<file path="config.mk">
export PLATFORM = ihp-sg13g2
export DESIGN_NAME = byte_serializer
export DESIGN_NICKNAME = d
export VERILOG_FILES = /design/src/rtl/byte_serializer.sv
export SDC_FILE = /design/constraint.sdc
export NUM_CORES = 1
export LEC_CHECK = 0
export ABC_AREA = 1
export BUFFER_PORTS_ARGS = -buffer_cell sg13g2_buf_4
export CAP_MARGIN = 10
export CORE_UTILIZATION = 54
export CTS_CLUSTER_DIAMETER = 30
export CTS_CLUSTER_SIZE = 5
export DETAILED_ROUTE_END_ITERATION = 10
export PLACE_DENSITY_LB_ADDON = 0.2
export SYNTH_ARGS = -nofsm -noshare
export SYNTH_HDL_FRONTEND = slang
export SYNTH_SLANG_ARGS = --single-unit
</file>
<file path="constraint.sdc">
create_clock -name clk -period 1.2 [get_ports clk]
set_clock_uncertainty 0.1 [all_clocks]
set_input_delay 0.12 -clock clk [delete_from_list [all_inputs] [get_ports clk]]
set_output_delay 0.12 -clock clk [all_outputs]
set_load 0.005 [all_outputs]
</file>
<file path="src/rtl/byte_serializer.sv">
// byte_serializer
// Sequences bytes into an 8:1 bit-select mux. The current byte sits on
// data_q (mux data inputs) and sel walks the eight bit positions, advancing
// once per accepted serial beat. A one-entry holding register lets the next
// byte queue up so consecutive bytes stream without an idle cycle.
//
// Ports
//   clk, rst_n          : clock (rising edge), asynchronous active-low reset
//   in_valid/in_ready   : upstream byte handshake, in_data sampled on accept
//   ser_valid/ser_ready : serial beat handshake, bit is data_q[sel]
//   ser_last            : current bit is the final bit of the byte
//   data_q, sel         : mux data inputs and bit select
//   busy                : shifting, or a byte is waiting in the hold register
module byte_serializer #(
   parameter int MSB_FIRST = 0
) (
   input  logic       clk,
   input  logic       rst_n,
   input  logic       in_valid,
   output logic       in_ready,
   input  logic [7:0] in_data,
   input  logic       ser_ready,
   output logic       ser_valid,
   output logic       ser_last,
   output logic [7:0] data_q,
   output logic [2:0] sel,
   output logic       busy
);

   localparam logic [2:0] START = (MSB_FIRST != 0) ? 3'd7 : 3'd0;
   localparam logic [2:0] LAST  = (MSB_FIRST != 0) ? 3'd0 : 3'd7;

   typedef enum logic {
      IDLE  = 1'b0,
      SHIFT = 1'b1
   } state_e;

   state_e     state_q;
   logic       hold_full_q;
   logic [7:0] hold_q;

   logic       accept;
   logic       xfer;
   logic       at_end;
   logic [2:0] sel_step;

   // in_ready depends only on the hold flop, so no combinational path
   // from in_valid or ser_ready reaches it.
   assign in_ready  = !hold_full_q;
   assign accept    = in_valid && in_ready;
   assign ser_valid = (state_q == SHIFT);
   assign xfer      = ser_valid && ser_ready;
   assign at_end    = (sel == LAST);
   assign ser_last  = ser_valid && at_end;
   assign busy      = ser_valid || hold_full_q;
   assign sel_step  = (MSB_FIRST != 0) ? (sel - 3'd1) : (sel + 3'd1);

   always_ff @(posedge clk or negedge rst_n) begin
      if (!rst_n) begin
         state_q     <= IDLE;
         hold_full_q <= 1'b0;
         hold_q      <= 8'h00;
         data_q      <= 8'h00;
         sel         <= START;
      end else begin
         case (state_q)
            IDLE: begin
               // hold is always empty here: it is drained before leaving SHIFT
               if (accept) begin
                  data_q  <= in_data;
                  sel     <= START;
                  state_q <= SHIFT;
               end
            end
            SHIFT: begin
               if (xfer && at_end) begin
                  sel <= START;
                  if (hold_full_q) begin
                     data_q      <= hold_q;
                     hold_full_q <= 1'b0;
                  end else if (accept) begin
                     // final beat and a fresh byte together: skip the hold
                     data_q <= in_data;
                  end else begin
                     state_q <= IDLE;
                  end
               end else begin
                  if (xfer) sel <= sel_step;
                  // accept implies hold empty, so hold is never overwritten
                  if (accept) begin
                     hold_q      <= in_data;
                     hold_full_q <= 1'b1;
                  end
               end
            end
            default: state_q <= IDLE;
         endcase
      end
   end

endmodule

</file>
==> impl_metrics.py, run 1 <==
metrics = {
    "route": {
        "drtIter0Drc": 75,
        "num_vias": 1158,
        "wire_per_inst_um": 19.3,
        "via_per_inst": 5.41,
        "first_pass_iters": 4,
        "drt_wl_total_um": 4130,
        "route.detailed.drc": 0,
        "ant_nets": 0,
    },
    "sta": {
        "hold-worst-slack_ps": 106,
        "fmax_mhz": 921,
        "drv_slew": 0,
        "tightest_slew_ps": 326,
        "fin_crit_sh_pct": 90.5,
        "final_hold_viol_count": 0,
        "fin_tns_setup_ps": 0,
        "period_needed_ps": 1090,
        "slew_headroom_pct": 87.0,
        "drv_fanout": 0,
        "rsz0062_at_grt": "no",
        "setup_viol": 0,
    },
    "power_and_ir_drop": {
        "p_per_area_nw_per_um2": 951,
        "power_leakage_nw": 80.3,
        "fin_total_pwr_mw": 2.63,
        "ir_worst_vdd_mv": 13.0,
    },
    "final_layout": {
        "area.growth.synth_to_final_pct": 29.1,
        "drive_gt1_share_pct": 17.8,
        "final_area_um2": 2760,
        "n_fill_cell": 187,
        "final_core_util_pct": 73.2,
        "multi_input_area_um2": 934,
        "finalNetCount": 225,
        "seq_area_um2": 1030,
        "antenna_cells": 0,
    },
    "synth": {
        "synthDistinctLibCells": 16,
        "netlist_instances": 163,
        "muxShareOfSynthArea_pct": 0.847,
        "synth_area_per_cell_um2": 13.1,
        "synth_comb_area_leader": "simple AND/OR/NAND/NOR gates",
        "synth-simple-area-share_pct": 41.1,
        "synth_compound_area_share_pct": 1.69,
        "synth_xor_area_share_pct": 0,
        "ys_seq_area_share_pct": 48.1,
        "mappedNetlistArea_um2": 2140,
        "synth_nets": 175,
        "synth.yosys.warnings": 1,
        "ys_ff_latch": 21,
    },
    "die": {
        "fp.dieH_um": 98.0,
        "initial_core_util_pct": 56.7,
        "ios": 27,
        "num_rows": 16,
        "dieArea_um2": 9600,
        "core_area_um2": 3770,
        "well_tap_count": 0,
        "die_w_um": 98.0,
    },
    "clock_tree": {
        "htree_levels": 2,
        "tritoncts.num_buffers": 5,
        "cts_setup_buffers": 0,
        "clk_latency_ps": 210,
        "cts_tree": "built",
        "clk_pin_slew_ps": 70,
        "cts_num_sinks": 21,
        "cts_buffer_depth": 2,
        "root_buffer": "buf_2",
    },
    "run_status": {
        "status": "finished clean",
    },
    "placement": {
        "postPlaceCellArea_um2": 2550,
        "portBuffers": 26,
        "gp_congestion": 0.481,
        "dp_hpwl_um": 3120,
    },
    "critical_path": {
        "worst-path-max-fanout": 8,
        "worstPathRequired_ps": 1190,
        "crit_path_frequent_cell": "nand2_1",
        "path_buf_inv": 1,
        "cp-start-kind": "register",
        "critical_path.top_delay_family": "simple AND/OR/NAND/NOR gates",
        "crit_slowest_cell": "dfrbpq_1",
        "worstSetupPathType": "reg -> reg",
        "end_kind": "register",
        "crit_path_cell_trace": "nand3_1 -> o21ai_1 -> buf_1 -> nand2_1 -> nand2_1",
        "crit_arrival_ps": 1070,
        "cpPeakStageDelay_ps": 250,
    },
    "flow_run": {
        "drv_cap": 0,
    },
    "grt": {
        "antenna_found_initial": 0,
        "grt_pass1_wl_um": 6610,
        "grt-ovfl-total": 0,
        "grt_start_max_net_pins": 9,
        "grt_pass1_vias": 1098,
        "grt_usage_pct": 6.53,
    },
    "min_path": {
        "min_path_type": "in -> reg",
    },
}
-- cell type report --
cell class                 instances  share of cell area, %
multi-input combinational        116                   33.8
sequential                        21                   37.2
inverter                          21                   4.33
clock inverter                     3                  0.591
timing repair buffer              48                   22.4
clock buffer                       5                   1.64
-- cells in the mapped netlist, drive strengths merged --
cell    instances  area, um^2
nand2          61         461
nand3          27         245
dfrbpq         21        1030
inv            21         120
nor2           21         156
buf             5        58.1
o21ai           3        27.2
a21oi           1        9.07
mux2            1        18.1
nand2b          1        9.07
or2             1        9.07
-- worst min-delay path, stage by stage --
cell and delay, ps:
buf_4 60, inv_1 30, o21ai_1 70, nand2_1 50
nand2_1 40
-- through the flow --
step / worst slack (ps) / cells
after floorplan: 302 / 163
after global placement: 180 / 197
after detailed placement: 158 / 197
after CTS: 125 / 213
after global routing: 11.7 / 214
final: 114 / 214
-- flip-flops by register name, summed over array words and instances (netlist names) --
register,flops
ser_valid,1
sel,3
hold_q,8
data_q,8
hold_full_q,1
-- power by group --
part	internal (mW)	total, mW	switching, mW
clock	0.0910	0.254	0.163
combinational	0.450	0.877	0.426
sequential	1.35	1.50	0.147
total	1.89	2.63	0.736
-- per-layer routing --
metal	GRT usage [%]	wire [um]	up-vias
Metal5	0	0	-
Metal4	0.576	273	0
Metal3	9.63	1730	52
Metal2	17.0	2130	487
Metal1	-	-	619
-- kinds of logic after synthesis --
logic type	after synthesis
AOI/OAI and AO/OA	4
buffers and inverters	26
DFF	21
muxes	1
and+or+nand+nor	111
-- placed cells by master (no fill, tap or decap), drive strengths merged --
master,count
nand3,27
dlygate4sd3,9
nand2b,1
o21ai,3
dfrbpq,21
buf,44
or2,1
nand2,61
inv,24
a21oi,1
nor2,21
mux2,1
-- path summary, 6_finish.rpt --
check                          start        end  slack [ps]  cells after the start
min                        ser_ready  data_q[6]         110                      5
min in group asynchronous      rst_n  data_q[1]         390                      2
min reg2reg                hold_q[2]  hold_q[2]         200                      2
max                           sel[0]  data_q[3]         110                      5
max in group asynchronous      rst_n  hold_q[1]         290                      3
max reg2reg                   sel[0]  data_q[3]         110                      5
-- what timing repair did --
| action | in CTS | in global routing |
|---|---|---|
| setup endpoints to repair | 0 | 0 |
| hold buffers | 8 | 1 |
| endpoints found under the hold margin | 8 | 2 |
| gates resized for setup | 0 | 0 |
(Power assumes the default switching activity.)
==> inputs of run 2 (changes only) <==
==> constraint.sdc (replaced) <==
create_clock -name clk -period 1.15 [get_ports clk]
set_clock_uncertainty 0.1 [all_clocks]
set_input_delay 0.115 -clock clk [delete_from_list [all_inputs] [get_ports clk]]
set_output_delay 0.115 -clock clk [all_outputs]
set_load 0.005 [all_outputs]
==> run 2 against run 1 <==
  * Clock power up 5%
  * Cell count up 0.47%
  * Routed wire length increased by 6.0%
  * Via count up 1.1%
  * Global-route usage rose by 0.47 points
  * Die area is the same
  * Largest power group unchanged
  * Non-clock buffer count grew 1
==> impl_metrics.py, run 2 (synthesis gave the netlist of run 1 again) <==
metrics = {
    "run_status": {
        "status": "finished clean",
    },
    "die": {
        "core_area_um2": 3770,
        "dieArea_um2": 9600,
        "num_rows": 16,
        "die_w_um": 98.0,
        "initial_core_util_pct": 56.7,
        "well_tap_count": 0,
        "ios": 27,
        "fp.dieH_um": 98.0,
    },
    "clock_tree": {
        "htree_levels": 2,
        "root_buffer": "buf_2",
        "clk_latency_ps": 200,
        "cts_tree": "built",
        "clk_pin_slew_ps": 70,
        "tritoncts.num_buffers": 5,
        "cts_num_sinks": 21,
        "cts_buffer_depth": 2,
        "cts_setup_buffers": 0,
    },
    "sta": {
        "final_hold_viol_count": 0,
        "drv_slew": 0,
        "setup_viol": 0,
        "period_needed_ps": 1060,
        "drv_fanout": 0,
        "hold-worst-slack_ps": 112,
        "tightest_slew_ps": 250,
        "fin_crit_sh_pct": 91.9,
        "slew_headroom_pct": 90.0,
        "rsz0062_at_grt": "no",
        "fin_tns_setup_ps": 0,
        "fmax_mhz": 946,
    },
    "final_layout": {
        "mostFrequentLayoutCell": "nand2_1",
        "antenna_cells": 0,
        "area.growth.synth_to_final_pct": 29.7,
        "drive_gt1_share_pct": 19.1,
        "largestRegisters": "data_q x8, hold_q x8, sel x3",
        "finalNetCount": 226,
        "final_cell_mix": "56 x nand2_1, 27 x nand3_1, 26 x buf_4, 23 x inv_1, 21 x dfrbpq_1",
        "n_fill_cell": 179,
    },
    "critical_path": {
        "crit_arrival_ps": 1040,
        "cp-start-kind": "register",
        "worstSetupPathType": "reg -> reg",
        "worst-path-max-fanout": 8,
        "end_kind": "register",
        "cpPeakStageDelay_ps": 250,
        "path_buf_inv": 2,
        "worstPathRequired_ps": 1130,
        "critical_path.top_delay_family": "simple AND/OR/NAND/NOR gates",
        "crit_slowest_cell": "dfrbpq_1",
        "crit_path_cell_trace": "inv_4 -> nand2_2 -> nor2_2 -> buf_1 -> nand3_1 -> nand2_1",
    },
    "grt": {
        "grt_usage_pct": 7.00,
        "antenna_found_initial": 0,
        "grt_pass1_vias": 1114,
        "grt-ovfl-total": 0,
        "grt_pass1_wl_um": 7110,
        "grt_start_max_net_pins": 9,
    },
    "route": {
        "route.detailed.drc": 0,
        "first_pass_iters": 4,
        "ant_nets": 0,
        "drt_wl_total_um": 4380,
        "num_vias": 1171,
        "via_per_inst": 5.45,
        "drtIter0Drc": 81,
        "wire_per_inst_um": 20.3,
    },
    "power_and_ir_drop": {
        "ir_worst_vdd_mv": 11.0,
        "power_leakage_nw": 81.1,
        "p_per_area_nw_per_um2": 995,
    },
    "placement": {
        "gp_congestion": 0.470,
        "dp_hpwl_um": 3170,
        "portBuffers": 26,
    },
    "flow_run": {
        "drv_cap": 0,
    },
    "min_path": {
        "min_path_type": "in -> reg",
    },
}
[run 2: cell count changes in the layout (fill, tap and decap cells not counted)]
cell    delta
nor2_2     +1
nor2_1     -1
buf_1      -1
buf_2      +2
[run 2: path summary, 6_finish.rpt]
check                       startpoint        end  slack [ps]  cells past startpoint
setup / recovery           hold_full_q  hold_q[0]          90                      6
hold / removal               ser_ready  data_q[6]         110                      5
setup reg to reg           hold_full_q  hold_q[0]          90                      6
hold reg to reg              hold_q[3]  hold_q[3]         200                      2
max in group asynchronous        rst_n  hold_q[5]         250                      3
min in group asynchronous        rst_n  data_q[3]         390                      2
[run 2: stage by stage]
stage,cell area (um^2),utilization (%),total power [mW],cells,setup WS (ps)
2_1_floorplan,2140,-,2.05,163,252
3_3_place_gp,2560,67.9,2.45,198,138
6_report,2780,73.6,2.76,215,92.6
4_1_cts,2750,73.0,2.76,214,71.5
3_5_place_dp,2560,67.9,2.49,198,96.2
5_1_grt,2780,73.6,2.95,215,9.77
[run 2: layer usage]
layer / GRT usage [%] / vias up / wire, um
Metal5: 0 / - / 0
Metal4: 0 / 0 / 190
Metal3: 9.79 / 45 / 1800
Metal2: 19.5 / 508 / 2390
Metal1: - / 618 / -
[run 2: repair_timing]
action | CTS | global route
hold buffers | 8 | 1
endpoints found under the setup margin | 0 | 11
hold endpoints to repair | 8 | 5
resized for setup | 0 | 3
[run 2: cell type report]
| type | instances | area, um^2 | area share, % |
|---|---|---|---|
| clock buffers | 5 | 45.4 | 1.63 |
| clock inverters | 3 | 16.3 | 0.588 |
| inverters | 21 | 120 | 4.31 |
| multi-input cells | 116 | 938 | 33.8 |
| flip-flops and latches | 21 | 1030 | 37.0 |
| repair buffers | 49 | 630 | 22.7 |
[run 2: power breakdown]
group | internal [mW] | total [mW] | switching, mW
Sequential | 1.41 | 1.56 | 0.153
Combinational | 0.477 | 0.935 | 0.459
Clock | 0.0950 | 0.266 | 0.171
Total | 1.98 | 2.76 | 0.783
[run 2: worst min-delay path, cell delays in order]
cell	delay, ps
buf_4	60
inv_1	30
o21ai_1	80
nand2_1	50
nand2_1	40
